===== src/rtl/kalman_predict_seq_if.sv =====
// Bundle interface between the measurement-update stage, kalman_predict_seq and the predicted-state bank.
// Handshake: a bundle crosses in_* (or out_*) on a rising edge where valid && ready; valid holds its data stable until then.
interface kalman_predict_seq_if #(
    parameter int AXES = 3,
    parameter int DW   = 16,
    parameter int OW   = 32
);
    logic               mode_diag;
    logic               in_valid;
    logic               in_ready;
    logic [AXES*DW-1:0] x_in;
    logic [AXES*DW-1:0] v_in;
    logic [AXES*DW-1:0] ppp_in;
    logic [AXES*DW-1:0] ppv_in;
    logic [AXES*DW-1:0] pvp_in;
    logic [AXES*DW-1:0] pvv_in;
    logic               out_valid;
    logic               out_ready;
    logic [AXES*OW-1:0] x_out;
    logic [AXES*OW-1:0] v_out;
    logic [AXES*OW-1:0] ppp_out;
    logic [AXES*OW-1:0] ppv_out;
    logic [AXES*OW-1:0] pvp_out;
    logic [AXES*OW-1:0] pvv_out;
    logic               sat;

    // master is the surrounding environment: it supplies bundles and consumes results.
    modport master (
        output mode_diag, in_valid, x_in, v_in, ppp_in, ppv_in, pvp_in, pvv_in, out_ready,
        input  in_ready, out_valid, x_out, v_out, ppp_out, ppv_out, pvp_out, pvv_out, sat
    );

    modport slave (
        input  mode_diag, in_valid, x_in, v_in, ppp_in, ppv_in, pvp_in, pvv_in, out_ready,
        output in_ready, out_valid, x_out, v_out, ppp_out, ppv_out, pvp_out, pvv_out, sat
    );
endinterface


===== src/rtl/kalman_predict_seq.sv =====
// Constant-velocity Kalman predict stage: x' = F*x, P' = F*P*F^T + Q, one axis per clock
// through a shared datapath, with diagonal-only legacy mode and saturating outputs.
module kalman_predict_seq #(
    parameter int AXES     = 3,
    parameter int DW       = 16,
    parameter int OW       = 32,
    parameter int DT_SHIFT = 0,
    parameter int Q_POS    = 1,
    parameter int Q_VEL    = 10
) (
    input  logic                clk,
    input  logic                rst,
    kalman_predict_seq_if.slave bus
);
    localparam int IW   = DW + 2*DT_SHIFT + 4;
    // Q terms may be as wide as OW, so the accumulator covers both.
    localparam int CW   = ((IW > OW) ? IW : OW) + 2;
    localparam int IDXW = (AXES > 1) ? $clog2(AXES) : 1;
    localparam logic [IDXW-1:0]     LAST = IDXW'(AXES - 1);
    localparam logic signed [CW-1:0] QP   = CW'(Q_POS);
    localparam logic signed [CW-1:0] QV   = CW'(Q_VEL);
    localparam logic signed [CW-1:0] OMAX = {{(CW-OW+1){1'b0}}, {(OW-1){1'b1}}};
    localparam logic signed [CW-1:0] OMIN = {{(CW-OW+1){1'b1}}, {(OW-1){1'b0}}};

    typedef enum logic [1:0] {IDLE, CALC, DONE} state_t;

    state_t             state, state_n;
    logic [IDXW-1:0]    idx;
    logic               mode_r;
    logic               sat_r;
    logic               in_ready_c, out_valid_c;
    logic [AXES*DW-1:0] x_r, v_r, ppp_r, ppv_r, pvp_r, pvv_r;
    logic [AXES*OW-1:0] x_o, v_o, ppp_o, ppv_o, pvp_o, pvv_o;

    logic signed [CW-1:0] x_a, v_a, ppp_a, ppv_a, pvp_a, pvv_a;
    logic signed [CW-1:0] x_n, v_n, ppp_n, ppv_n, pvp_n, pvv_n;
    logic [OW:0]          x_c, v_c, ppp_c, ppv_c, pvp_c, pvv_c;
    logic                 step_sat;

    function automatic logic signed [CW-1:0] sx(input logic [DW-1:0] a);
        return CW'($signed(a));
    endfunction

    // Returns {clipped_flag, value}.
    function automatic logic [OW:0] clip(input logic signed [CW-1:0] a);
        if (a > OMAX)
            return {1'b1, OMAX[OW-1:0]};
        else if (a < OMIN)
            return {1'b1, OMIN[OW-1:0]};
        else
            return {1'b0, a[OW-1:0]};
    endfunction

    always_comb begin
        x_a   = sx(x_r[int'(idx)*DW +: DW]);
        v_a   = sx(v_r[int'(idx)*DW +: DW]);
        ppp_a = sx(ppp_r[int'(idx)*DW +: DW]);
        ppv_a = sx(ppv_r[int'(idx)*DW +: DW]);
        pvp_a = sx(pvp_r[int'(idx)*DW +: DW]);
        pvv_a = sx(pvv_r[int'(idx)*DW +: DW]);

        x_n   = x_a + (v_a <<< DT_SHIFT);
        v_n   = v_a;
        pvv_n = pvv_a + QV;
        if (mode_r) begin
            // Legacy predictor treats the cross term as 2*Ppv and leaves it unpropagated.
            ppp_n = ppp_a + (ppv_a <<< (1 + DT_SHIFT)) + (pvv_a <<< (2*DT_SHIFT)) + QP;
            ppv_n = ppv_a;
            pvp_n = pvp_a;
        end else begin
            ppp_n = ppp_a + ((ppv_a + pvp_a) <<< DT_SHIFT) + (pvv_a <<< (2*DT_SHIFT)) + QP;
            ppv_n = ppv_a + (pvv_a <<< DT_SHIFT);
            pvp_n = pvp_a + (pvv_a <<< DT_SHIFT);
        end

        x_c   = clip(x_n);
        v_c   = clip(v_n);
        ppp_c = clip(ppp_n);
        ppv_c = clip(ppv_n);
        pvp_c = clip(pvp_n);
        pvv_c = clip(pvv_n);
        step_sat = x_c[OW] | v_c[OW] | ppp_c[OW] | ppv_c[OW] | pvp_c[OW] | pvv_c[OW];
    end

    always_ff @(posedge clk) begin
        if (rst)
            state <= IDLE;
        else
            state <= state_n;
    end

    always_comb begin
        state_n     = state;
        in_ready_c  = 1'b0;
        out_valid_c = 1'b0;
        unique case (state)
            IDLE: begin
                in_ready_c = 1'b1;
                if (bus.in_valid)
                    state_n = CALC;
            end
            CALC: begin
                if (idx == LAST)
                    state_n = DONE;
            end
            DONE: begin
                out_valid_c = 1'b1;
                if (bus.out_ready)
                    state_n = IDLE;
            end
            default: state_n = IDLE;
        endcase
    end

    always_ff @(posedge clk) begin
        if (rst) begin
            idx    <= '0;
            mode_r <= 1'b0;
            sat_r  <= 1'b0;
            x_r    <= '0;
            v_r    <= '0;
            ppp_r  <= '0;
            ppv_r  <= '0;
            pvp_r  <= '0;
            pvv_r  <= '0;
            x_o    <= '0;
            v_o    <= '0;
            ppp_o  <= '0;
            ppv_o  <= '0;
            pvp_o  <= '0;
            pvv_o  <= '0;
        end else begin
            case (state)
                IDLE: begin
                    if (bus.in_valid) begin
                        mode_r <= bus.mode_diag;
                        x_r    <= bus.x_in;
                        v_r    <= bus.v_in;
                        ppp_r  <= bus.ppp_in;
                        ppv_r  <= bus.ppv_in;
                        pvp_r  <= bus.pvp_in;
                        pvv_r  <= bus.pvv_in;
                        sat_r  <= 1'b0;
                        idx    <= '0;
                    end
                end
                CALC: begin
                    x_o[int'(idx)*OW +: OW]   <= x_c[OW-1:0];
                    v_o[int'(idx)*OW +: OW]   <= v_c[OW-1:0];
                    ppp_o[int'(idx)*OW +: OW] <= ppp_c[OW-1:0];
                    ppv_o[int'(idx)*OW +: OW] <= ppv_c[OW-1:0];
                    pvp_o[int'(idx)*OW +: OW] <= pvp_c[OW-1:0];
                    pvv_o[int'(idx)*OW +: OW] <= pvv_c[OW-1:0];
                    sat_r <= sat_r | step_sat;
                    if (idx != LAST)
                        idx <= idx + 1'b1;
                end
                default: ;
            endcase
        end
    end

    assign bus.in_ready  = in_ready_c;
    assign bus.out_valid = out_valid_c;
    assign bus.sat       = sat_r;
    assign bus.x_out     = x_o;
    assign bus.v_out     = v_o;
    assign bus.ppp_out   = ppp_o;
    assign bus.ppv_out   = ppv_o;
    assign bus.pvp_out   = pvp_o;
    assign bus.pvv_out   = pvv_o;
endmodule


===== src/flat_wrapper.sv =====
// flat-port wrapper written by rule: the top's interface ports become plain ports
module kalman_predict_seq_flat 
#(
    parameter int AXES     = 3,
    parameter int DW       = 16,
    parameter int OW       = 32,
    parameter int DT_SHIFT = 0,
    parameter int Q_POS    = 1,
    parameter int Q_VEL    = 10
)
  (clk, rst, bus_mode_diag, bus_in_valid, bus_x_in, bus_v_in, bus_ppp_in, bus_ppv_in, bus_pvp_in, bus_pvv_in, bus_out_ready, bus_in_ready, bus_out_valid, bus_x_out, bus_v_out, bus_ppp_out, bus_ppv_out, bus_pvp_out, bus_pvv_out, bus_sat);
  kalman_predict_seq_if #(.AXES(AXES), .DW(DW), .OW(OW)) bus_i ();
  input  logic clk;
  input  logic rst;
  input wire logic [$bits(bus_i.mode_diag)-1:0] bus_mode_diag;
  input wire logic [$bits(bus_i.in_valid)-1:0] bus_in_valid;
  input wire logic [$bits(bus_i.x_in)-1:0] bus_x_in;
  input wire logic [$bits(bus_i.v_in)-1:0] bus_v_in;
  input wire logic [$bits(bus_i.ppp_in)-1:0] bus_ppp_in;
  input wire logic [$bits(bus_i.ppv_in)-1:0] bus_ppv_in;
  input wire logic [$bits(bus_i.pvp_in)-1:0] bus_pvp_in;
  input wire logic [$bits(bus_i.pvv_in)-1:0] bus_pvv_in;
  input wire logic [$bits(bus_i.out_ready)-1:0] bus_out_ready;
  output wire logic [$bits(bus_i.in_ready)-1:0] bus_in_ready;
  output wire logic [$bits(bus_i.out_valid)-1:0] bus_out_valid;
  output wire logic [$bits(bus_i.x_out)-1:0] bus_x_out;
  output wire logic [$bits(bus_i.v_out)-1:0] bus_v_out;
  output wire logic [$bits(bus_i.ppp_out)-1:0] bus_ppp_out;
  output wire logic [$bits(bus_i.ppv_out)-1:0] bus_ppv_out;
  output wire logic [$bits(bus_i.pvp_out)-1:0] bus_pvp_out;
  output wire logic [$bits(bus_i.pvv_out)-1:0] bus_pvv_out;
  output wire logic [$bits(bus_i.sat)-1:0] bus_sat;
  assign bus_i.mode_diag = bus_mode_diag;
  assign bus_i.in_valid = bus_in_valid;
  assign bus_i.x_in = bus_x_in;
  assign bus_i.v_in = bus_v_in;
  assign bus_i.ppp_in = bus_ppp_in;
  assign bus_i.ppv_in = bus_ppv_in;
  assign bus_i.pvp_in = bus_pvp_in;
  assign bus_i.pvv_in = bus_pvv_in;
  assign bus_i.out_ready = bus_out_ready;
  assign bus_in_ready = bus_i.in_ready;
  assign bus_out_valid = bus_i.out_valid;
  assign bus_x_out = bus_i.x_out;
  assign bus_v_out = bus_i.v_out;
  assign bus_ppp_out = bus_i.ppp_out;
  assign bus_ppv_out = bus_i.ppv_out;
  assign bus_pvp_out = bus_i.pvp_out;
  assign bus_pvv_out = bus_i.pvv_out;
  assign bus_sat = bus_i.sat;
  kalman_predict_seq #(.AXES(AXES), .DW(DW), .OW(OW), .DT_SHIFT(DT_SHIFT), .Q_POS(Q_POS), .Q_VEL(Q_VEL)) u_core (.clk(clk), .rst(rst), .bus(bus_i));
endmodule

===== config.mk =====
export PLATFORM = ihp-sg13g2
export DESIGN_NAME = kalman_predict_seq_flat
export DESIGN_NICKNAME = d
export VERILOG_FILES = /design/src/rtl/kalman_predict_seq_if.sv /design/src/rtl/kalman_predict_seq.sv /design/src/flat_wrapper.sv
export SDC_FILE = /design/constraint.sdc
export NUM_CORES = 2
export LEC_CHECK = 0
export ABC_AREA = 1
export BUFFER_PORTS_ARGS = -buffer_cell sg13g2_buf_1
export CORE_ASPECT_RATIO = 0.8
export CORE_UTILIZATION = 40
export CTS_BUF_LIST = sg13g2_buf_16
export CTS_CLUSTER_DIAMETER = 150
export DETAILED_ROUTE_END_ITERATION = 16
export SLEW_MARGIN = 20
export SYNTH_ARGS = -nofsm -noshare
export SYNTH_HDL_FRONTEND = slang
export SYNTH_SLANG_ARGS = --single-unit

===== constraint.sdc =====
create_clock -name clk -period 3.2 [get_ports clk]
set_clock_uncertainty 0.05 [all_clocks]
set_input_delay 0.16 -clock clk [delete_from_list [all_inputs] [get_ports clk]]
set_output_delay 0.16 -clock clk [all_outputs]
set_load 0.005 [all_outputs]

===== ihp-sg13g2_excerpts/config.mk =====
# Some lines of ihp-sg13g2/config.mk
# The design's config.mk overrides what is set with ?=.
export DONT_USE_CELLS += \
sg13g2_lgcp_1 \
sg13g2_sighold \
sg13g2_slgcp_1 \
sg13g2_dfrbp_2
export MIN_ROUTING_LAYER    ?= Metal2
export MAX_ROUTING_LAYER    ?= Metal5

===== ihp-sg13g2_excerpts/tech.lef =====
# Some lines of ihp-sg13g2/lef/sg13g2_tech.lef
LAYER Metal1
  TYPE ROUTING ;
  DIRECTION HORIZONTAL ;
  PITCH 0.42 ;
  WIDTH 0.16 ;
END Metal1
LAYER Metal2
  TYPE ROUTING ;
  DIRECTION VERTICAL ;
  PITCH 0.48 ;
  WIDTH 0.20 ;
END Metal2
LAYER Metal3
  TYPE ROUTING ;
  DIRECTION HORIZONTAL ;
  PITCH 0.42 ;
  WIDTH 0.20 ;
END Metal3
LAYER Metal4
  TYPE ROUTING ;
  DIRECTION VERTICAL ;
  PITCH 0.48 ;
  WIDTH 0.20 ;
END Metal4
LAYER Metal5
  TYPE ROUTING ;
  DIRECTION HORIZONTAL ;
  PITCH 0.42 ;
  WIDTH 0.20 ;
END Metal5
# Some lines of ihp-sg13g2/lef/sg13g2_stdcell.lef
SITE CoreSite
  CLASS CORE ;
  SIZE 0.48 BY 3.78 ;
END CoreSite

===== ihp-sg13g2_excerpts/setRC.tcl =====
# Some lines of ihp-sg13g2/setRC.tcl
# kohm/um and pF/um, for estimates until the routed wires are extracted.
set_layer_rc -layer Metal2 -resistance 2.53519E-03 -capacitance 1.69121E-04
set_layer_rc -layer Metal3 -resistance 1.54329E-03 -capacitance 1.82832E-04
set_layer_rc -layer Metal4 -resistance 6.31424E-04 -capacitance 1.66454E-04
set_layer_rc -layer Metal5 -resistance 6.84051E-04 -capacitance 8.57431E-05
set_wire_rc -signal -resistance 2.07259E-03 -capacitance 1.73072E-04
set_wire_rc -clock -resistance 2.48603E-03 -capacitance 1.44812E-04

===== ihp-sg13g2_excerpts/cells.lib =====
/* Excerpt of the cell library that the flow read, with its values unchanged. It holds, for a
   selection of cell families, the type with the most instances after synthesis. Some cells of the
   worst setup path after synthesis are included. Delay tables are given for some arcs of that path,
   cut to the rows and columns near its slews and loads. Other cells, attributes and tables are
   omitted. */
/* ihp-sg13g2/lib/sg13g2_stdcell_typ_1p20V_25C.lib */
library (sg13g2_stdcell_typ_1p20V_25C) {
  delay_model : table_lookup;
  capacitive_load_unit (1,pf);
  leakage_power_unit : "1pW";
  time_unit : "1ns";
  voltage_unit : "1V";
  nom_temperature : 25;
  nom_voltage : 1.2;
  operating_conditions (sg13g2_stdcell_typ_1p20V_25C) {
    process : 1;
    temperature : 25;
    voltage : 1.2;
  }
  lu_table_template (TIMING_DELAY_7x7ds1) {
    variable_1 : input_net_transition;
    variable_2 : total_output_net_capacitance;
  }
  cell (sg13g2_a21oi_1) {
    area : 9.072;
    cell_leakage_power : 114.477;
    pin (Y) {
      direction : "output";
      function : "!((A1*A2)+B1)";
      max_capacitance : 0.3;
      timing () {
        related_pin : "A1";
        timing_sense : negative_unate;
        timing_type : combinational;
        cell_fall (TIMING_DELAY_7x7ds1) {
          index_1 ("0.0186, 0.0966");
          index_2 ("0.001, 0.0234");
          values ( \
            "0.0394872, 0.134277", \
            "0.0686326, 0.176287" \
          );
        }
      }
    }
    pin (A1) {
      direction : "input";
      capacitance : 0.00301392;
    }
    pin (A2) {
      direction : "input";
      capacitance : 0.00304949;
    }
    pin (B1) {
      direction : "input";
      capacitance : 0.00287829;
    }
  }
  cell (sg13g2_buf_16) {
    area : 45.36;
    pin (X) {
      direction : "output";
      function : "A";
      max_capacitance : 4.8;
      timing () {
        related_pin : "A";
        timing_sense : positive_unate;
        timing_type : combinational;
        cell_fall (TIMING_DELAY_7x7ds1) {
          index_1 ("0.0186, 0.0966");
          index_2 ("0.001, 0.3744");
          values ( \
            "0.0631229, 0.12956", \
            "0.100157, 0.167888" \
          );
        }
      }
    }
    pin (A) {
      direction : "input";
      capacitance : 0.0170499;
    }
  }
  cell (sg13g2_dfrbpq_1) {
    area : 48.9888;
    cell_leakage_power : 510.516;
    pin (Q) {
      direction : "output";
      function : "IQ";
      max_capacitance : 0.3;
      timing () {
        related_pin : "CLK";
        timing_sense : non_unate;
        timing_type : rising_edge;
        cell_rise (TIMING_DELAY_7x7ds1) {
          index_1 ("0.0186, 0.0966, 0.174");
          index_2 ("0.001, 0.0234");
          values ( \
            "0.156312, 0.221556", \
            "0.193883, 0.259702", \
            "0.219552, 0.28525" \
          );
        }
      }
    }
    pin (CLK) {
      direction : "input";
      capacitance : 0.00276968;
    }
    pin (D) {
      direction : "input";
      capacitance : 0.00141962;
    }
    pin (RESET_B) {
      direction : "input";
      capacitance : 0.00508666;
    }
    ff (IQ,IQN) {
      clear : "RESET_B'";
      clocked_on : "CLK";
      next_state : "D";
    }
  }
  cell (sg13g2_nand2_1) {
    area : 7.2576;
    pin (Y) {
      direction : "output";
      function : "!(A*B)";
      max_capacitance : 0.3;
      timing () {
        related_pin : "A";
        timing_sense : negative_unate;
        timing_type : combinational;
        cell_fall (TIMING_DELAY_7x7ds1) {
          index_1 ("0.0186, 0.0966, 0.174, 0.3294");
          index_2 ("0.001, 0.0234");
          values ( \
            "0.0301493, 0.124142", \
            "0.0529312, 0.165599", \
            "0.0657727, 0.201198", \
            "0.083334, 0.257155" \
          );
        }
      }
    }
    pin (A) {
      direction : "input";
      capacitance : 0.00288593;
    }
    pin (B) {
      direction : "input";
      capacitance : 0.00297812;
    }
  }
  cell (sg13g2_o21ai_1) {
    area : 9.072;
    cell_leakage_power : 126.64;
    pin (Y) {
      direction : "output";
      function : "!((A1+A2)*B1)";
      max_capacitance : 0.3;
    }
    pin (A1) {
      direction : "input";
      capacitance : 0.00337155;
    }
    pin (A2) {
      direction : "input";
      capacitance : 0.0033406;
    }
    pin (B1) {
      direction : "input";
      capacitance : 0.00320963;
    }
  }
}

# After elaboration in Yosys (flattened, before gate mapping)
# Cells that the tools add are included.
[word_totals]
out_inout_bits = 579
elab_cells = 106
register_bits = 870
[classes]
n_addsub = 13
mux = 32
magnitude_cmp = 12
shifts = 13
reduce_logical = 6
eq_ne = 8
n_bitwise = 6
[ops]
columns = ["op", "n"]
rows = [
  ["bitwise mux 96 bit", 6],
  ["variable part select 32 x 33 -> 96 bit", 6],
  ["two-way mux 33 bit", 12],
  ["variable part select 48 x 7 -> 16 bit", 6],
  ["> comparator 34 x 32 -> 1 bit, second input constant", 5],
  ["less-than comparator 34 x 32 -> 1 bit, second input constant", 5],
  ["two-way mux 34 bit", 3],
  ["variable shift 32 x 33 -> 96 bit, first input constant", 1],
  ["adder 16 x 16 -> 17 bit", 4],
  ["adder 34 x 2 -> 34 bit, second input constant", 2],
  ["adder 16 x 17 -> 18 bit", 2],
  ["adder 34 x 16 -> 34 bit", 1],
  ["negation 7 -> 33 bit", 1],
  ["> comparator 16 x 32 -> 1 bit, second input constant", 1],
  ["less-than comparator 16 x 32 -> 1 bit, second input constant", 1],
  ["adder 18 x 16 -> 19 bit", 1],
  ["adder 16 x 5 -> 17 bit, second input constant", 1],
  ["two-way mux 2 bit", 5],
  ["inequality test 2 bit, second input constant", 3],
  ["bitwise OR 1 bit", 6],
  ["one-hot mux 2 bit (3 select lines)", 1],
  ["AND reduction 3 bit", 2],
  ["equality test 2 bit, second input constant", 2],
  ["inequality test 2 x 1 -> 1 bit, second input constant", 2],
  ["other kinds (8)", 11],
]

# Longest topological paths before layout
[logic_depth]
word_depth = 15
depth_mapped = 38
depth_no_buf = 36

# Worst setup path after synthesis
# OpenSTA, ideal clock, no wires.
[synth_timing]
kind = "reg-to-reg"
startpoint = "register u_core.idx[1]"
endpoint = "register u_core.x_o[15], in the netlist u_core.bus.x_out[15]"
slack_ns = 0.281
required_time_ns = 3.029
synth_period_minus_slack_ns = 2.919
setup_time_ns = 0.121
path_stages_with_launch = 31
t_arrival_ns = 2.749
n_path_buf = 7
path_cell_list = "dfrbpq_1 -> buf_8 -> nor2_2 -> buf_8 -> buf_16 -> buf_16 -> buf_8 -> buf_8 -> buf_4 -> a221oi_1 -> xor2_1 -> nand2_1 -> o21ai_1 -> nand2_1 -> nand3b_1 -> and2_1 -> a21oi_1 -> nand2_1 -> and2_1 -> a21oi_1 -> o21ai_1 -> inv_1 -> o21ai_1 -> nand2_1 -> o21ai_1 -> nand4_1 -> nand2_1 -> a21oi_1 -> a21o_1 -> nor2_1 -> nor2_1"
[synth_via]
elab_chain_len = 7
word_cells_on_any_way = 11
classes_between = "2 x add/sub; 2 x order compare; 4 x shift; 3 x mux"
[synth_rtl]
columns = ["item", "line", "text"]
rows = [
  ["from (decl)", "kalman_predict_seq.sv:28", "logic [IDXW-1:0] idx;"],
  ["from (signal assigned)", "kalman_predict_seq.sv:156", "idx <= idx + 1'b1;"],
  ["variable part select 48 x 7 -> 16 bit (on tied branches)", "kalman_predict_seq.sv:55, kalman_predict_seq.sv:56", ""],
  ["adder 16 x 16 -> 17 bit", "kalman_predict_seq.sv:62", "x_n = x_a + (v_a <<< DT_SHIFT);"],
  ["less-than comparator 34 x 32 -> 1 bit", "kalman_predict_seq.sv:48", "else if (a < OMIN)"],
  ["two-way mux 33 bit", "kalman_predict_seq.sv:48", ""],
  ["two-way mux 33 bit", "kalman_predict_seq.sv:46", "if (a > OMAX)"],
  ["variable part select 32 x 33 -> 96 bit", "kalman_predict_seq.sv:148", "x_o[int'(idx)*OW +: OW] <= x_c[OW-1:0];"],
  ["bitwise mux 96 bit (*)", "kalman_predict_seq.sv:148", ""],
  ["to (signal, indexed assignment)", "kalman_predict_seq.sv:148", ""],
  ["to (decl)", "kalman_predict_seq.sv:33", "logic [AXES*OW-1:0] x_o, v_o, ppp_o, ppv_o, pvp_o, pvv_o;"],
]
# Mark *: on every way between the ends. The rest lies on a longest branch, timed or not.
# A chain may end at the register's enable or synchronous reset.

# Final worst setup path
[layout_timing]
startpoint = "register u_core.idx[1]"
endpoint = "register u_core.ppp_o[70], in the netlist u_core.bus.ppp_out[70]"
[layout_via]
elab_chain_len = 11
word_cells_on_any_way = 20
classes_between = "8 x add/sub; 2 x order compare; 6 x shift; 4 x mux"
[layout_rtl]
columns = ["item", "line", "text"]
rows = [
  ["variable part select 48 x 7 -> 16 bit (on tied branches)", "kalman_predict_seq.sv:58, kalman_predict_seq.sv:59", ""],
  ["adder 16 x 16 -> 17 bit", "kalman_predict_seq.sv:71", "ppp_n = ppp_a + ((ppv_a + pvp_a) <<< DT_SHIFT) + (pvv_a <<< (2*DT_SHIFT)) + QP;"],
  ["adder 16 x 17 -> 18 bit", "kalman_predict_seq.sv:71", ""],
  ["adder 34 x 16 -> 34 bit", "kalman_predict_seq.sv:71", ""],
  ["adder 34 x 2 -> 34 bit", "kalman_predict_seq.sv:71", ""],
  ["two-way mux 34 bit", "kalman_predict_seq.sv:65", "if (mode_r) begin"],
  ["less-than comparator 34 x 32 -> 1 bit", "kalman_predict_seq.sv:48", ""],
  ["two-way mux 33 bit", "kalman_predict_seq.sv:48", ""],
  ["two-way mux 33 bit", "kalman_predict_seq.sv:46", ""],
  ["variable part select 32 x 33 -> 96 bit", "kalman_predict_seq.sv:150", "ppp_o[int'(idx)*OW +: OW] <= ppp_c[OW-1:0];"],
  ["bitwise mux 96 bit (*)", "kalman_predict_seq.sv:150", ""],
  ["to (signal, indexed assignment)", "kalman_predict_seq.sv:150", ""],
  ["to (decl)", "kalman_predict_seq.sv:33", ""],
]
# Marks and branches as above.

# Use of the excerpt's cells after synthesis
[synth_cell_usage]
columns = ["cell", "n", "total_area_um2"]
rows = [
  ["a21oi_1", 644, 5842.4],
  ["o21ai_1", 613, 5561.1],
  ["dfrbpq_1", 600, 29393.3],
  ["nand2_1", 327, 2373.2],
  ["buf_16", 3, 136.1],
  ["other types (29)", 1812, 15167.8],
  ["total", 3999, 58473.9],
]

# Cell delays on the worst setup path before layout
# OpenSTA, ideal clock, no wires.
[synth_launch]
kind = "reg-to-reg"
launch_clk_at_ns = 0.0000
[synth_path_arcs]
columns = ["cell", "arc", "edges", "input_slew_ns", "output_load_pF", "arc_delay_ns"]
rows = [
  ["dfrbpq_1", "CLK to Q", "rise to rise", 0.0000, 0.0087, 0.1698],
  ["buf_8", "A to X", "rise to rise", 0.0467, 0.0437, 0.0863],
  ["nor2_2", "A to Y", "rise to fall", 0.0361, 0.0084, 0.0395],
  ["buf_8", "A to X", "fall to fall", 0.0274, 0.0310, 0.0778],
  ["buf_16", "A to X", "fall to fall", 0.0274, 0.0452, 0.0752],
  ["buf_16", "A to X", "fall to fall", 0.0247, 0.0376, 0.0725],
  ["buf_8", "A to X", "fall to fall", 0.0232, 0.0354, 0.0773],
  ["buf_8", "A to X", "fall to fall", 0.0289, 0.0305, 0.0783],
  ["buf_4", "A to X", "fall to fall", 0.0273, 0.0295, 0.0864],
  ["a221oi_1", "A1 to Y", "fall to rise", 0.0374, 0.0093, 0.1879],
  ["xor2_1", "A to X", "rise to rise", 0.1843, 0.0080, 0.1777],
  ["nand2_1", "A to Y", "rise to fall", 0.1068, 0.0031, 0.0656],
  ["(+7 left out)", "-", "-", "-", "-", "-"],
  ["a21oi_1", "A1 to Y", "rise to fall", 0.0467, 0.0082, 0.0820],
  ["o21ai_1", "A2 to Y", "fall to rise", 0.0710, 0.0111, 0.1515],
  ["inv_1", "A to Y", "rise to fall", 0.1488, 0.0032, 0.0560],
  ["o21ai_1", "A2 to Y", "fall to rise", 0.0391, 0.0029, 0.0800],
  ["nand2_1", "A to Y", "rise to fall", 0.0695, 0.0082, 0.0792],
  ["o21ai_1", "A2 to Y", "fall to rise", 0.0661, 0.0058, 0.1113],
  ["nand4_1", "A to Y", "rise to fall", 0.0994, 0.0028, 0.0993],
  ["nand2_1", "A to Y", "fall to rise", 0.0814, 0.0082, 0.0659],
  ["a21oi_1", "A1 to Y", "rise to fall", 0.0546, 0.0110, 0.0981],
  ["a21o_1", "B1 to X", "fall to fall", 0.0870, 0.0085, 0.1404],
  ["nor2_1", "B to Y", "fall to rise", 0.0442, 0.0030, 0.0551],
  ["nor2_1", "B to Y", "rise to fall", 0.0532, 0.0014, 0.0326],
]
[synth_path_end]
t_arrival_ns = 2.7488
required_time_ns = 3.0295
slack_ns = 0.2807

==> key figures <==
Timing
  – Relative slew slack: 75.2%
  – Minimum clock period: 3.44 ns
  – Measured slew at the worst slew-check pin: 0.623 ns
  – # setup viols final: 18
  – Worst setup margin: -0.245 ns
  – Final hold vios: 0
  – Final Max Slew Viols: 0
  – Period utilisation layout: 108%
  – RSZ-0062 raised after global routing: yes
  – Fmax: 290 MHz
  – TNS Setup: -1.89 ns
  – Max-fanout violation count: 1

GRT
  – Remaining Overflow, GRT: 0
  – Vias in the first global route: 32500
  – Initial antenna violation count: 0
  – First-pass GRT wire length: 255000 um
  – Total GRT Usage: 12.8%
  – Largest net degree at the start of global routing: 17

CTS
  – CTS H-Tree Depth: 4
  – CTS Buf Count: 94
  – CTS Sinks: 600
  – CTS tree: done
  – Clock root cell: buf_16
  – Worst-path clk slew: 0.03 ns
  – Worst skew pair latency: 0.35 ns
  – Clock Tree Buf Depth: 3

Floorplan
  – # IOs: 872
  – Die width: 462 um
  – Die ar.: 174000 sq um
  – Core ar.: 145000 sq um
  – Initial core utilization: 40.2%
  – Die H: 377 um
  – Row count: 90
  – Tapcell count: 0

Detailed routing
  – Drt total wl: 179000 um
  – Routed vias/inst: 5.40
  – Drt initial violations: 2030
  – DR vias: 32500
  – DRT Pass-1 Iters: 5
  – Residual DRC: 0
  – Routed WL per cell: 29.7 um
  – Routed Antenna Nets: 0

Yosys
  – Syn Area/Cell: 14.6 sq um
  – Count of cell types in the netlist: 34
  – Seq/Total Area, Yosys: 50.3%
  – Top FF cell, synth: dfrbpq_1
  – Mapped Area: 58500 sq um
  – Cell count after synthesis: 3999
  – Warnings, synthesis: 1
  – Seq cells post-synth: 600

Place
  – GP Congestion: 0.595
  – Post-Place Cells: 5540
  – Hpwl dp: 143000 um
  – PortBufs: 871

Min path
  – Hold Path Class: in -> reg

Critical path
  – Critical Path AT: 3.59 ns
  – Critical Path Slowest Stage Cell: a22oi_1
  – Worst path max stage delay: 0.33 ns
  – CP Launch Type: flop
  – Crit Path Max Fanout: 7
  – Critical Path Most Common Cell: buf_1
  – CP bufs+invs: 16
  – CP delay by family, top: buffers and inverters
  – Worst EP required: 3.35 ns
  – CP Capture Type: flop
  – Critical path type: reg -> reg

Power
  – Peak VDD IR: 9.31 mV
  – Pwr per Cell Area: 272 nW/um^2
  – Pleak: 4570 nW

Layout
  – Util after Layout: 55.2%
  – # diodes: 0
  – Fraction of layout cells with a size suffix above 1: 6.38%
  – Fillcell total: 8024
  – Final Non-Filler Cells: 6031
  – Area added between synthesis and finish: 37.3%
  – Post-layout net count: 6320

Status
  – Outcome: finished, violations left
  – Failing checks: max-fanout violations, negative setup slack

Run
  – MaxCap Viol Count: 0
-- worst reg2reg max path: cells and delay by family, from the launching register on --
family,cells,stage delay (ns)
flops,1,0.21
compound gates,2,0.47
buf+inv,16,1.10
xor+xnor,4,0.62
simple gates,10,0.85
-- state kept, by name, summed over array words and instances, names as in the netlist --
signal / flops
u_core.v_r: 48
u_core.state: 2
u_core.bus.pvv_out: 51
u_core.bus.ppp_out: 54
u_core.pvp_r: 48
u_core.bus.x_out: 51
u_core.idx: 2
u_core.x_r: 48
u_core.ppv_r: 48
u_core.bus.v_out: 48
u_core.ppp_r: 48
u_core.mode_r: 1
u_core.bus.pvp_out: 51
u_core.pvv_r: 48
u_core.bus.ppv_out: 51
u_core.bus.sat: 1
-- routing by layer --
metal / vias up / share of wire (%) / wire length [um] / track usage, %
Metal1: 16800 / - / - / -
Metal2: 14800 / 46 / 82300 / 27.4
Metal3: 909 / 50 / 89700 / 23.5
Metal4: 38 / 3.6 / 6410 / 0.637
Metal5: - / 0.32 / 576 / 0.0774
-- worst paths after layout --
path | startpoint | endpoint | slack, ns | cells after the start
max | u_core.idx[1]$_SDFFE_PP0P_ | u_core.bus.ppp_out[70]$_SDFFE_PP0P_ | -0.24 | 32
min | bus_ppp_in[16] | u_core.ppp_r[16]$_SDFFE_PP0P_ | 0.06 | 3
max reg2reg | u_core.idx[1]$_SDFFE_PP0P_ | u_core.bus.ppp_out[70]$_SDFFE_PP0P_ | -0.24 | 32
min reg2reg | u_core.ppp_r[6]$_SDFFE_PP0P_ | u_core.ppp_r[6]$_SDFFE_PP0P_ | 0.23 | 2
-- synthesized netlist by cell type (4+ instances only) --
master | number | share of area (%)
buf_4 | 13 | 0.32
xnor2_1 | 103 | 2.6
xor2_1 | 57 | 1.4
nand3b_1 | 4 | 0.087
nand2_2 | 29 | 0.54
nand2b_1 | 25 | 0.39
inv_1 | 445 | 4.1
a22oi_1 | 16 | 0.30
nand3_1 | 91 | 1.4
buf_2 | 16 | 0.25
nor2b_1 | 43 | 0.67
nor3_1 | 11 | 0.17
buf_8 | 13 | 0.52
and2_1 | 8 | 0.12
a21oi_2 | 4 | 0.099
nor2_2 | 13 | 0.24
nor2_1 | 268 | 3.3
nand2_1 | 327 | 4.1
dfrbpq_1 | 600 | 50
a221oi_1 | 80 | 2.0
a21o_1 | 6 | 0.13
or2_1 | 12 | 0.19
o21ai_1 | 613 | 9.5
a21oi_1 | 644 | 10
nor2b_2 | 6 | 0.13
buf_1 | 534 | 6.6
-- cell type report --
class / count / area [sq um] / area share, %
flip-flops and latches: 600 / 29400 / 36.6
multi-input cells: 2367 / 22500 / 28.0
repair buffers: 1912 / 17000 / 21.2
clock buffers: 99 / 4490 / 5.60
tie cells: 600 / 4350 / 5.43
inverters: 452 / 2510 / 3.13
clock inverters: 1 / 10.9 / 0.0136
-- repair_timing --
action                                  4_1_cts  5_1_grt
hold endpoints to repair                    285        0
hold buffers                                285        0
pin swaps                                    38      103
endpoints found under the setup margin       37       99
setup buffers                                51       75
gates resized for setup                      35      134
-- per-stage QoR --
step | area (sq um) | power [mW] | hold slack, ns | setup slack [ns]
floorplan | 62800 | 13.0 | 0.211 | 0.281
global placement | 69500 | 14.4 | 0.226 | -0.0932
detailed placement | 69500 | 14.5 | 0.229 | -0.141
CTS | 79100 | 21.6 | 0.00654 | -0.0293
global route | 80300 | 22.5 | 0.00402 | -0.419
finish | 80300 | 21.8 | 0.0570 | -0.245
-- report_power, final --
| part | internal [mW] | switching [mW] |
|---|---|---|
| combinational | 1.58 | 2.46 |
| clock | 4.49 | 2.31 |
| sequential | 10.8 | 0.195 |
| total | 16.8 | 4.97 |
-- placed cells by master, fill, tap and decap left out, drive strengths merged, types with 103 or more instances in the layout --
| cell | n |
|---|---|
| o21ai | 613 |
| dfrbpq | 600 |
| nor2 | 281 |
| dlygate4sd3 | 285 |
| a21oi | 648 |
| buf | 1726 |
| nand2 | 356 |
| xnor2 | 103 |
| tiehi | 600 |
| inv | 453 |
-- cell families after synthesis --
group           Yosys count  synth area share (%)
compound gates         1363                  22.0
buf+inv                1031                  12.2
xor+xnor                160                  3.97
flops                   600                  50.3
other cells               1                0.0124
simple gates            844                  11.5
Power figures use the tool's default switching activity.
